### config.mk
export PLATFORM = ihp-sg13g2
export DESIGN_NAME = led_blink_multi
export DESIGN_NICKNAME = d
export VERILOG_FILES = /design/src/rtl/led_blink_multi.sv
export SDC_FILE = /design/constraint.sdc
export NUM_CORES = 1
export LEC_CHECK = 0
export BUFFER_PORTS_ARGS = -buffer_cell sg13g2_buf_2
export CAP_MARGIN = 20
export CORE_ASPECT_RATIO = 0.5
export CORE_MARGIN = 20
export CORE_UTILIZATION = 47
export CTS_CLUSTER_DIAMETER = 200
export DETAILED_ROUTE_END_ITERATION = 16
export SETUP_SLACK_MARGIN = 0.15
export SLEW_MARGIN = 20
export SYNTH_ARGS = -nofsm -noshare
export SYNTH_HDL_FRONTEND = slang
export SYNTH_SLANG_ARGS = --single-unit
export TNS_END_PERCENT = 10
### constraint.sdc
create_clock -name i_clk -period 2.5 [get_ports i_clk]
set_clock_uncertainty 0.2 [all_clocks]
set_input_delay 0.25 -clock i_clk [delete_from_list [all_inputs] [get_ports i_clk]]
set_output_delay 0.25 -clock i_clk [all_outputs]
set_load 0.01 [all_outputs]
### src/rtl/led_blink_multi.sv
// led_blink_multi: multi-channel LED driver with a shared tick prescaler.
// Each channel is written to OFF / ON / BLINK / ONESHOT through a one-cycle
// write port. Optional brightness PWM is built when LED_BLINK_PWM_EN is
// defined; without it the duty input is ignored and no PWM state exists.
//
// Write handshake: i_wr_en is a single-cycle strobe with no back-pressure.
// A write is accepted when i_wr_ch < N_CH, and o_wr_ack pulses for the one
// cycle after the accepting edge. Writes to other channel numbers are dropped
// silently.
module led_blink_multi #(
  parameter int CLK_HZ  = 50_000_000,
  parameter int TICK_HZ = 1000,
  parameter int N_CH    = 4,
  parameter int PER_W   = 16,
  parameter int PWM_W   = 4,
  localparam int CH_W   = (N_CH > 1) ? $clog2(N_CH) : 1
) (
  input  logic             i_clk,
  input  logic             i_rst_n,
  input  logic             i_wr_en,
  input  logic [CH_W-1:0]  i_wr_ch,
  input  logic [1:0]       i_wr_mode,
  input  logic [PER_W-1:0] i_wr_half,
  input  logic [PWM_W-1:0] i_wr_duty,
  output logic             o_wr_ack,
  output logic             o_tick,
  output logic [N_CH-1:0]  o_led
);

  localparam int DIV   = CLK_HZ / TICK_HZ;
  localparam int PRE_W = (DIV > 1) ? $clog2(DIV) : 1;

  typedef enum logic [1:0] {
    MODE_OFF     = 2'b00,
    MODE_ON      = 2'b01,
    MODE_BLINK   = 2'b10,
    MODE_ONESHOT = 2'b11
  } mode_t;

  logic [PRE_W-1:0] r_pre_cnt;
  logic             r_tick;
  logic             r_ack;
  logic [N_CH-1:0]  r_led;

  // Per-channel state: r_mode is each channel's state register.
  mode_t            r_mode  [N_CH];
  logic [PER_W-1:0] r_half  [N_CH];
  logic [PER_W-1:0] r_cnt   [N_CH];
  logic             r_phase [N_CH];

  mode_t            w_mode_nxt  [N_CH];
  logic [PER_W-1:0] w_half_nxt  [N_CH];
  logic [PER_W-1:0] w_cnt_nxt   [N_CH];
  logic             w_phase_nxt [N_CH];
  logic [N_CH-1:0]  w_raw;
  logic [N_CH-1:0]  w_led_nxt;
  logic             w_wr_ok;

  assign w_wr_ok = i_wr_en && (int'(i_wr_ch) < N_CH);

`ifdef LED_BLINK_PWM_EN
  logic [PWM_W-1:0] r_duty     [N_CH];
  logic [PWM_W-1:0] w_duty_nxt [N_CH];
  logic [PWM_W-1:0] r_pwm_cnt;

  // Free-running PWM phase counter shared by all channels.
  always_ff @(posedge i_clk or negedge i_rst_n) begin
    if (!i_rst_n) r_pwm_cnt <= '0;
    else          r_pwm_cnt <= r_pwm_cnt + PWM_W'(1);
  end
`else
  logic w_unused_duty;
  assign w_unused_duty = ^i_wr_duty;
`endif

  // Prescaler: wrap at DIV-1 and register the tick for the following cycle.
  always_ff @(posedge i_clk or negedge i_rst_n) begin
    if (!i_rst_n) begin
      r_pre_cnt <= '0;
      r_tick    <= 1'b0;
    end else begin
      r_tick <= (r_pre_cnt == PRE_W'(DIV - 1));
      if (r_pre_cnt == PRE_W'(DIV - 1)) r_pre_cnt <= '0;
      else                              r_pre_cnt <= r_pre_cnt + PRE_W'(1);
    end
  end

  // Channel next-state: a write to a channel overrides that channel's tick.
  always_comb begin
    w_raw     = '0;
    w_led_nxt = '0;
    for (int n = 0; n < N_CH; n++) begin
      w_mode_nxt[n]  = r_mode[n];
      w_half_nxt[n]  = r_half[n];
      w_cnt_nxt[n]   = r_cnt[n];
      w_phase_nxt[n] = r_phase[n];
`ifdef LED_BLINK_PWM_EN
      w_duty_nxt[n]  = r_duty[n];
`endif
      if (w_wr_ok && (int'(i_wr_ch) == n)) begin
        w_mode_nxt[n]  = mode_t'(i_wr_mode);
        w_half_nxt[n]  = (i_wr_half == '0) ? PER_W'(1) : i_wr_half;
        w_cnt_nxt[n]   = '0;
        w_phase_nxt[n] = i_wr_mode[1];
`ifdef LED_BLINK_PWM_EN
        w_duty_nxt[n]  = i_wr_duty;
`endif
      end else if (r_tick) begin
        case (r_mode[n])
          MODE_BLINK: begin
            if (r_cnt[n] == r_half[n] - PER_W'(1)) begin
              w_cnt_nxt[n]   = '0;
              w_phase_nxt[n] = ~r_phase[n];
            end else begin
              w_cnt_nxt[n]   = r_cnt[n] + PER_W'(1);
            end
          end
          MODE_ONESHOT: begin
            if (r_cnt[n] == r_half[n] - PER_W'(1)) begin
              w_mode_nxt[n]  = MODE_OFF;
              w_phase_nxt[n] = 1'b0;
              w_cnt_nxt[n]   = '0;
            end else begin
              w_cnt_nxt[n]   = r_cnt[n] + PER_W'(1);
            end
          end
          default: ;
        endcase
      end

      case (r_mode[n])
        MODE_OFF: w_raw[n] = 1'b0;
        MODE_ON:  w_raw[n] = 1'b1;
        default:  w_raw[n] = r_phase[n];
      endcase

`ifdef LED_BLINK_PWM_EN
      w_led_nxt[n] = w_raw[n] & ((r_duty[n] == '1) || (r_pwm_cnt < r_duty[n]));
`else
      w_led_nxt[n] = w_raw[n];
`endif
    end
  end

  // Channel state registers, write ack and registered LED drive.
  always_ff @(posedge i_clk or negedge i_rst_n) begin
    if (!i_rst_n) begin
      r_ack <= 1'b0;
      r_led <= '0;
      for (int n = 0; n < N_CH; n++) begin
        r_mode[n]  <= MODE_OFF;
        r_half[n]  <= PER_W'(1);
        r_cnt[n]   <= '0;
        r_phase[n] <= 1'b0;
`ifdef LED_BLINK_PWM_EN
        r_duty[n]  <= '0;
`endif
      end
    end else begin
      r_ack <= w_wr_ok;
      r_led <= w_led_nxt;
      for (int n = 0; n < N_CH; n++) begin
        r_mode[n]  <= w_mode_nxt[n];
        r_half[n]  <= w_half_nxt[n];
        r_cnt[n]   <= w_cnt_nxt[n];
        r_phase[n] <= w_phase_nxt[n];
`ifdef LED_BLINK_PWM_EN
        r_duty[n]  <= w_duty_nxt[n];
`endif
      end
    end
  end

  assign o_wr_ack = r_ack;
  assign o_tick   = r_tick;
  assign o_led    = r_led;

endmodule

==> impl_metrics.csv, run 1 <==
group,metric,value,unit
outcome,status,"complete, but fails checks",
outcome,violations,"fanout limit",
place,io_buffer_count,28,
cts,h-tree-depth,5,
die,num_rows,34,
cts,cts_tree,"done",
drt,drtAntennaViolNets,0,
power_and_ir_drop,ir_worst_vdd,0.0111,V
finish,final_layout_size_suffix_gt1_share,8.58,%
worst_setup_path,slowest_delay,0.25,ns
global_routing,grt_max_degree,17,
worst_setup_path,path_class,"reg2reg",
global_routing,grt.total_usage,7.27,%
global_routing,grt_pass1_vias,6924,
worst_setup_path,critical_path.max_fanout,8,
finish,multi_input_area,7780,sq um
cts,cts-buffers-inserted,49,
drt,via_count,6766,
synthesis,syn_nets,988,
place,hpwl,20200,um
drt,viasPerCell,6.52,
finish,finalInstanceArea,18400,sq um
timing,drv_fanout,1,
worst_setup_path,cp_cell_sequence,"or4_1 > nor4_2 > and4_1 > o21ai_1 > nand3_1 > nand4_1 > o21ai_1 > buf_1 > buf_1 > nor2_1",
timing,period_needed,2.24,ns
die,die_h,173,um
worst_setup_path,required,2.54,ns
timing,max_freq,0.446,GHz
timing,timing.final.ws_setup,0.256,ns
place,routabilityCongestion,0.460,
place,dp_slack,0.218,ns
timing,hold_ws,0.0272,ns
timing,tns,0,ns
global_routing,antenna_found_initial,0,
die,fp.dieW,305,um
finish,final_cell_mix,"162 x dfrbpq_1, 103 x nor2_1, 79 x mux2_1, 69 x nand2_1, 67 x xnor2_1",
worst_hold_path,worstHoldPathCells,3,
synthesis,yosys_warnings,1,
worst_hold_path,min_path_type,"in2reg",
finish,insertedDiodeCount,0,
synthesis,synth_area,16500,sq um
die,start_util,48.6,%
global_routing,grt.overflow.total,0,
drt,wire_per_inst,27.4,um
timing,relSlewSlack,84.4,%
worst_setup_path,critical_path.top_delay_family,"simple AND/OR/NAND/NOR gates",
power_and_ir_drop,powerDensity,401,nW/um^2
finish,fin_nets,1064,
worst_setup_path,crit_arrival,2.29,ns
die,tap_cells,0,
place,dpl_cell_area,16500,sq um
synthesis,synthCells,961,
worst_setup_path,cp.depth,10,
finish,fill_cells,1786,
run,drv_cap,0,
synthesis,synth_flop_cell,"dfrbpq_1",
cts,worstSkewPairLatency,0.37,ns
die,design.core.area,34100,sq um
finish,area_delta_synth_final,11.1,%
global_routing,grt_pass1_wl,45300,um
synthesis,ys_types,31,
worst_setup_path,reg2reg_depth,10,
power_and_ir_drop,total_power,7.37,mW
drt,routed_wl,28400,um
timing,setup_viol,0,
drt,drt-initial-drc-count,388,
worst_setup_path,critical_path.startpoint_type,"flip-flop",
finish,final_common_cell,"dfrbpq_1",
drt,drc,0,
die,dieArea,52700,sq um
drt,dr.pass1.iters,5,
power_and_ir_drop,power.leakage,1100,nW
cts,clockBufferDepth,3,
worst_setup_path,crit_slowest_cell,"or4_1",
worst_setup_path,endpoint_kind,"flip-flop",
cts,clk_pin_slew_worst_paths,0.03,ns
synthesis,syn_area_per_cell,17.2,sq um
timing,rsz0062_at_grt,"true",
timing,worst_pin_slew,0.391,ns
synthesis,synth-seq-cells,162,
cts,clock_sinks,162,
die,io_pins,33,
synthesis,yosysSeqAreaShare,48.0,%
timing,period_share,89.8,%
finish,seq_area,7940,sq um
cts,clock-root-buffer,"buf_8",
timing,finalHoldViolations,0,
timing,report.final.slew_viol_count,0,
worst_setup_path,path_buf_inv,2,
## cells in the mapped netlist (10+ instances only)
| cell | n | area share, % |
|---|---|---|
| nand3_1 | 36 | 2.0 |
| nand2_1 | 69 | 3.0 |
| xor2_1 | 59 | 5.2 |
| o21ai_1 | 36 | 2.0 |
| nand2b_1 | 10 | 0.55 |
| and2_1 | 25 | 1.4 |
| or2_1 | 12 | 0.66 |
| inv_1 | 25 | 0.82 |
| a21oi_1 | 18 | 0.99 |
| dfrbpq_1 | 162 | 48 |
| and4_1 | 14 | 1.2 |
| buf_1 | 52 | 2.3 |
| nor3_1 | 28 | 1.5 |
| xnor2_1 | 67 | 5.9 |
| nor2b_1 | 33 | 1.8 |
| nor4_1 | 16 | 1.1 |
| mux2_1 | 79 | 8.7 |
| nor2_1 | 103 | 4.5 |
| buf_2 | 18 | 0.99 |
| nand4_1 | 43 | 2.8 |
## report_power, final
group	switching, mW	total [mW]	internal [mW]
sequential	0.176	3.97	3.79
combinational	0.291	0.633	0.342
clock	0.874	2.77	1.90
total	1.34	7.37	6.03
## metrics by stage
stage               std cells  utilization [%]
detailed placement        962             48.4
floorplan                 961                -
CTS                      1034             53.9
global placement          962             48.4
finish                   1037             54.0
global route             1037             54.0
## path summary, 6_finish.rpt
path                                             start                     end  slack [ns]
worst max-delay path            r_half[54]$_DFFE_PN0P_   r_cnt[63]$_DFFE_PN0P_        0.26
min in group asynchronous                      i_rst_n  r_half[46]$_DFFE_PN0P_        0.30
max in group asynchronous                      i_rst_n    r_cnt[9]$_DFFE_PN0P_        1.11
worst min register to register  r_pre_cnt[0]$_DFF_PN0_  r_pre_cnt[0]$_DFF_PN0_        0.08
worst min-delay path                        i_wr_ch[0]    r_cnt[0]$_DFFE_PN0P_        0.03
worst max register to register  r_half[54]$_DFFE_PN0P_   r_cnt[63]$_DFFE_PN0P_        0.26
## layer usage
metal / part of all wire [%] / track usage [%] / wire (um) / vias up
Metal1: - / - / - / 3537
Metal2: 51 / 17.8 / 14600 / 3100
Metal3: 45 / 11.8 / 12900 / 129
Metal4: 3.2 / 0.356 / 904 / 0
Metal5: 0 / 0 / 0 / -
## flip-flops by register name, summed over array words and instances (netlist names)
name / cells
r_pre_cnt: 16
r_phase: 4
r_mode: 8
o_led: 4
o_wr_ack: 1
r_cnt: 64
o_tick: 1
r_half: 64
## cell families after synthesis
| family | count (synthesis) | share of synthesized area (%) |
|---|---|---|
| XOR/XNOR | 126 | 11.1 |
| flip-flops | 162 | 48.0 |
| buffers and inverters | 104 | 5.10 |
| AO/OA/AOI/OAI | 71 | 4.26 |
| AND/OR/NAND/NOR | 419 | 23.0 |
| multiplexers | 79 | 8.66 |
## layout make-up
cell class                      count  area share [%]
Clock inverter                      2          0.0592
Sequential cell                   162            43.2
Multi-Input combinational cell    695            42.3
Inverter                           25           0.740
Timing Repair Buffer              104            5.56
Clock buffer                       49            8.18
## worst register-to-register path, delay by kind of cell, from the launching register on
family	cells	stage delay (ns)
AOI/OAI and AO/OA	2	0.24
DFF	1	0.24
and+or+nand+nor	6	1.08
buffers and inverters	2	0.36
## timing repair
action | in CTS | in global routing
endpoints found under the setup margin | 0 | 39
resized for setup | 0 | 3
setup buffers | 0 | 3
hold endpoints to repair | 76 | 0
hold buffers | 21 | 0
No activity file was read; power rests on OpenSTA's default activity.
==> run 2, diff against run 1 <==
--- a/config.mk
+++ b/config.mk
@@ -12,6 +12,8 @@
 export CORE_UTILIZATION = 47
 export CTS_CLUSTER_DIAMETER = 200
 export DETAILED_ROUTE_END_ITERATION = 16
+export MAX_ROUTING_LAYER = Metal4
+export PLACE_DENSITY = 0.68
 export SETUP_SLACK_MARGIN = 0.15
 export SLEW_MARGIN = 20
 export SYNTH_ARGS = -nofsm -noshare
==> constraint.sdc (replaced) <==
create_clock -name i_clk -period 2 [get_ports i_clk]
set_clock_uncertainty 0.2 [all_clocks]
set_input_delay 0.2 -clock i_clk [delete_from_list [all_inputs] [get_ports i_clk]]
set_output_delay 0.2 -clock i_clk [all_outputs]
set_load 0.01 [all_outputs]
==> run 2 against run 1 <==
Net effect: fmax up 20%; wire length up 0.43%; power increased by 26%; flip-flop and latch count unchanged; worst setup slack got worse by 0.13 ns; non-clock buffer count up 78; die area is the same; hold slack better by 0.053 ns; clock power grew 24%; critical endpoint is now r_mode[4]$_DFFE_PN0P_; first-iteration DRC count decreased by 18%; the run still ends with fanout limit unresolved; combinational power increased by 49%.
==> impl_metrics.csv, run 2 (same netlist as run 1, synthesis figures left out) <==
group,metric,value,unit
die,io_pins,33,
finish,insertedDiodeCount,0,
timing,relSlewSlack,87.9,%
drt,drtAntennaViolNets,0,
finish,multi_input_area,7900,sq um
timing,report.final.slew_viol_count,0,
worst_setup_path,endpoint_kind,"flip-flop",
timing,hold_ws,0.0803,ns
worst_setup_path,reg2reg_depth,10,
finish,finalInstanceArea,19200,sq um
finish,final_cells,1115,
outcome,violations,"fanout limit",
finish,final_cell_mix,"159 x dfrbpq_1, 107 x buf_1, 97 x nor2_1, 79 x mux2_1, 68 x nand2_1",
power_and_ir_drop,ir_worst_vdd,0.00857,V
worst_setup_path,critical_path.startpoint_type,"flip-flop",
global_routing,grt_pass1_wl,45600,um
die,start_util,48.6,%
place,dp.cells,1017,
global_routing,grt_max_degree,17,
drt,drt-initial-drc-count,319,
die,num_rows,34,
drt,wl_metal3,12700,um
finish,seq_area,7940,sq um
worst_setup_path,path_class,"reg2reg",
place,hpwl,20500,um
worst_setup_path,crit_arrival,1.92,ns
die,tap_cells,0,
timing,rsz0062_at_grt,"true",
worst_hold_path,min_path_type,"reg2reg",
timing,worst_pin_slew,0.303,ns
power_and_ir_drop,power.leakage,1060,nW
cts,clock_sinks,162,
finish,area_delta_synth_final,16.2,%
cts,h-tree-depth,5,
drt,viasPerCell,6.24,
finish,fin_util,56.5,%
die,dieArea,52700,sq um
timing,drv_fanout,1,
worst_setup_path,required,2.05,ns
worst_hold_path,worstHoldPathCells,1,
outcome,status,"complete, but fails checks",
drt,dr.pass1.iters,4,
worst_setup_path,slowest_delay,0.22,ns
finish,top_regs,"r_cnt (64), r_half (64), r_pre_cnt (16)",
timing,period_share,93.8,%
finish,fill_cells,1766,
die,die_h,173,um
place,routabilityCongestion,0.553,
global_routing,antenna_found_initial,0,
drt,wire_per_inst,25.6,um
drt,via_count,6953,
place,dpl_cell_area,17000,sq um
worst_setup_path,cp_cell_sequence,"nand2b_1 > nor4_1 > buf_2 > mux2_1 > nand4_1 > nand4_1 > a221oi_1 > buf_2 > a21oi_1 > mux2_1",
run,drv_cap,0,
drt,wl_metal2,15400,um
finish,fin_nets,1142,
timing,setup_viol,0,
die,fp.dieW,305,um
finish,final_common_cell,"dfrbpq_1",
timing,period_needed,1.88,ns
drt,wl_metal4,529,um
cts,clockBufferDepth,3,
power_and_ir_drop,powerDensity,484,nW/um^2
drt,drc,0,
place,io_buffer_count,28,
die,design.core.area,34100,sq um
global_routing,grt.total_usage,10.1,%
worst_setup_path,critical_path.max_fanout,5,
cts,clock-root-buffer,"buf_8",
cts,clk_pin_slew_worst_paths,0.03,ns
timing,finalHoldViolations,0,
drt,routed_wl,28600,um
cts,cts-buffers-inserted,49,
cts,worstSkewPairLatency,0.37,ns
global_routing,grt_pass1_vias,7165,
cts,cts_tree,"done",
global_routing,grt.overflow.total,0,
power_and_ir_drop,total_power,9.30,mW
timing,max_freq,0.533,GHz
worst_setup_path,crit_slowest_cell,"dfrbpq_1",
finish,final_layout_size_suffix_gt1_share,12.0,%
## run 2: cell count changes in the layout (fill, tap and decap cells not counted), sizes merged
| cell | delta |
|---|---|
| dlygate4sd3 | +1 |
| buf | +77 |
## run 2: final timing paths
check	end	start	slack [ns]
setup / recovery	r_mode[4]$_DFFE_PN0P_	r_half[33]$_DFFE_PN0P_	0.12
hold / removal	r_pre_cnt[1]$_DFF_PN0_	r_pre_cnt[1]$_DFF_PN0_	0.08
setup reg to reg	r_mode[4]$_DFFE_PN0P_	r_half[33]$_DFFE_PN0P_	0.12
hold reg to reg	r_pre_cnt[1]$_DFF_PN0_	r_pre_cnt[1]$_DFF_PN0_	0.08
max in group asynchronous	r_cnt[1]$_DFFE_PN0P_	i_rst_n	0.74
min in group asynchronous	r_half[43]$_DFFE_PN0P_	i_rst_n	0.29
## run 2: critical path: cells and delay by family (launching register included)
kind	cells	cell delay, ns
AOI/OAI and AO/OA	2	0.26
DFF	1	0.22
muxes	2	0.30
buffers and inverters	2	0.31
and+or+nand+nor	4	0.48
## run 2: layout make-up
| class | instances | area share, % |
|---|---|---|
| flip-flops and latches | 162 | 41.3 |
| clock buffers | 49 | 7.82 |
| multi-input cells | 695 | 41.1 |
| repair buffers | 182 | 9.06 |
| inverters | 25 | 0.708 |
| clock inverters | 2 | 0.0566 |
## run 2: through the flow
step	setup TNS, ns	setup slack (ns)
6_report	0	0.124
5_1_grt	0	0.0139
4_1_cts	0	0.120
3_5_place_dp	-0.245	-0.0354
3_3_place_gp	-0.00449	-0.00161
2_1_floorplan	0	0.113
## run 2: timing repair
action / 4_1_cts / 5_1_grt
pin swaps: 11 / 20
gates resized for setup: 15 / 26
hold buffers: 22 / 0
setup endpoints to repair: 63 / 77
setup buffers: 10 / 15
endpoints found under the hold margin: 77 / 0
## run 2: report_power, final
group,total (mW),internal (mW),switching [mW]
Combinational,0.943,0.494,0.449
Sequential,4.92,4.74,0.179
Clock,3.44,2.37,1.07
## run 2: layer usage
metal	global-route usage (%)	share of wire, %
Metal2	18.0	54
Metal5	-	0
Metal4	0.0508	1.9
Metal3	11.6	44
==> run 3, diff against run 2 <==
--- a/config.mk
+++ b/config.mk
@@ -9,11 +9,11 @@
 export CAP_MARGIN = 20
 export CORE_ASPECT_RATIO = 0.5
 export CORE_MARGIN = 20
-export CORE_UTILIZATION = 47
+export CORE_UTILIZATION = 50
 export CTS_CLUSTER_DIAMETER = 200
 export DETAILED_ROUTE_END_ITERATION = 16
 export MAX_ROUTING_LAYER = Metal4
-export PLACE_DENSITY = 0.68
+export PLACE_DENSITY = 0.71
 export SETUP_SLACK_MARGIN = 0.15
 export SLEW_MARGIN = 20
 export SYNTH_ARGS = -nofsm -noshare
==> run 3 against run 2 <==
Net effect: the flow still finishes with violations (fanout limit); cell count is 1.3% lower; via count rose by 2.4%; clock-buffer cell count stayed put; non-clock buffer count shrank 15; flip-flop and latch count stayed put; hold slack lost 0.00098 ns; critical path type unchanged.
==> impl_metrics.csv, run 3 (same netlist as run 1, synthesis figures left out) <==
group,metric,value,unit
die,design.core.area,32000,sq um
timing,finalHoldViolations,0,
cts,clock-root-buffer,"buf_8",
drt,wl_metal3,12900,um
finish,fin_nets,1127,
timing,timing.final.ws_setup,0.00887,ns
finish,final_cells,1100,
run,drv_cap,0,
cts,clk_pin_slew_worst_paths,0.03,ns
global_routing,grt.total_usage,10.5,%
cts,worstSkewPairLatency,0.37,ns
power_and_ir_drop,ir_worst_vdd,0.00901,V
die,tap_cells,0,
worst_setup_path,critical_path.startpoint_type,"flip-flop",
drt,drtAntennaViolNets,0,
timing,rsz0062_at_grt,"true",
finish,final_common_cell,"dfrbpq_1",
timing,period_share,99.6,%
timing,setup_viol,0,
timing,worst_pin_slew,0.369,ns
drt,viasPerCell,6.48,
global_routing,antenna_found_initial,0,
worst_setup_path,slowest_delay,0.23,ns
drt,wire_per_inst,26.6,um
timing,period_needed,1.99,ns
worst_hold_path,min_path_type,"reg2reg",
global_routing,grt.overflow.total,0,
die,start_util,51.7,%
worst_setup_path,endpoint_kind,"flip-flop",
finish,insertedDiodeCount,0,
cts,cts_tree,"done",
worst_setup_path,required,2.05,ns
worst_setup_path,path_buf_inv,4,
timing,report.final.slew_viol_count,0,
cts,cts-buffers-inserted,49,
timing,relSlewSlack,85.3,%
worst_setup_path,cp_cell_sequence,"or4_1 > nor4_2 > buf_2 > xor2_1 > a21oi_1 > o21ai_1 > nand4_1 > buf_2 > o21ai_1 > buf_4 > buf_8 > nor2_2",
place,dp_slack,-0.0410,ns
global_routing,grt_max_degree,17,
finish,area_delta_synth_final,17.3,%
drt,via_count,7123,
power_and_ir_drop,power.leakage,940,nW
outcome,status,"complete, but fails checks",
outcome,violations,"fanout limit",
finish,final_layout_size_suffix_gt1_share,16.6,%
cts,clockBufferDepth,3,
place,routabilityCongestion,0.553,
drt,dr.pass1.iters,4,
cts,clock_sinks,162,
worst_setup_path,path_class,"reg2reg",
global_routing,grt_pass1_vias,7163,
global_routing,grt_pass1_wl,46000,um
timing,drv_fanout,1,
drt,wl_metal2,15300,um
die,dieArea,50100,sq um
cts,h-tree-depth,5,
timing,max_freq,0.502,GHz
drt,routed_wl,29300,um
power_and_ir_drop,powerDensity,480,nW/um^2
finish,final_cell_mix,"155 x dfrbpq_1, 86 x buf_1, 79 x mux2_1, 68 x nand2_1, 67 x xnor2_1",
place,io_buffer_count,28,
worst_setup_path,critical_path.top_delay_family,"buffers and inverters",
finish,top_regs,"r_cnt (64), r_half (64), r_pre_cnt (16)",
drt,drt-initial-drc-count,483,
finish,fill_cells,1525,
place,hpwl,20700,um
die,die_h,169,um
drt,wl_metal4,1070,um
worst_setup_path,critical_path.max_fanout,7,
die,fp.dieW,297,um
place,dp.cells,1014,
die,io_pins,33,
worst_setup_path,crit_arrival,2.04,ns
worst_setup_path,crit_slowest_cell,"or4_1",
die,num_rows,33,
drt,drc,0,
[run 3: area by class of cell]
class	count	area, sq um	share of cell area, %
multi-input cells	695	8060	41.5
flip-flops and latches	162	7950	41.0
repair buffers	167	1750	9.01
clock buffers	49	1500	7.75
inverters	25	136	0.701
clock inverters	2	10.9	0.0561
[run 3: metal layers]
| layer | track usage (%) | up-vias | share of wire (%) |
|---|---|---|---|
| Metal5 | - | - | 0 |
| Metal4 | 0.217 | 0 | 3.6 |
| Metal3 | 12.2 | 215 | 44 |
| Metal1 | - | 3670 | - |
| Metal2 | 18.6 | 3238 | 52 |
[run 3: report_power, final]
| group | internal, mW | total [mW] | switching, mW |
|---|---|---|---|
| Clock | 2.37 | 3.44 | 1.06 |
| Combinational | 0.491 | 0.943 | 0.453 |
| Sequential | 4.74 | 4.93 | 0.189 |
[run 3: repair_timing]
| item | CTS | global route |
|---|---|---|
| gates resized for setup | 16 | 79 |
| hold endpoints to repair | 77 | 0 |
| setup buffers | 11 | 1 |
| pin swaps | 12 | 67 |
| hold buffers | 23 | 0 |
| setup endpoints to repair | 74 | 75 |
[run 3: final timing paths]
check	startpoint	endpoint	slack, ns	depth (start not counted)
worst max-delay path	r_half[56]$_DFFE_PN0P_	r_cnt[62]$_DFFE_PN0P_	0.009	12
worst min-delay path	r_pre_cnt[3]$_DFF_PN0_	r_pre_cnt[3]$_DFF_PN0_	0.08	1
worst max register to register	r_half[56]$_DFFE_PN0P_	r_cnt[62]$_DFFE_PN0P_	0.009	12
worst min register to register	r_pre_cnt[3]$_DFF_PN0_	r_pre_cnt[3]$_DFF_PN0_	0.08	1
max in group asynchronous	i_rst_n	r_pre_cnt[0]$_DFF_PN0_	0.77	5
min in group asynchronous	i_rst_n	r_cnt[47]$_DFFE_PN0P_	0.29	2
[run 3: through the flow]
step / area, sq um / utilization [%] / setup TNS, ns / hold WS (ns) / power (mW)
after CTS: 19000 / 59.3 / 0 / 0.0832 / 9.28
after global routing: 19400 / 60.6 / -0.505 / 0.0924 / 9.58
after floorplan: 16500 / - / 0 / 0.0322 / 5.52
after detailed placement: 16900 / 52.9 / -0.252 / 0.0763 / 5.81
after global placement: 16900 / 52.9 / 0 / 0.0702 / 5.77
final: 19400 / 60.6 / 0 / 0.0793 / 9.31
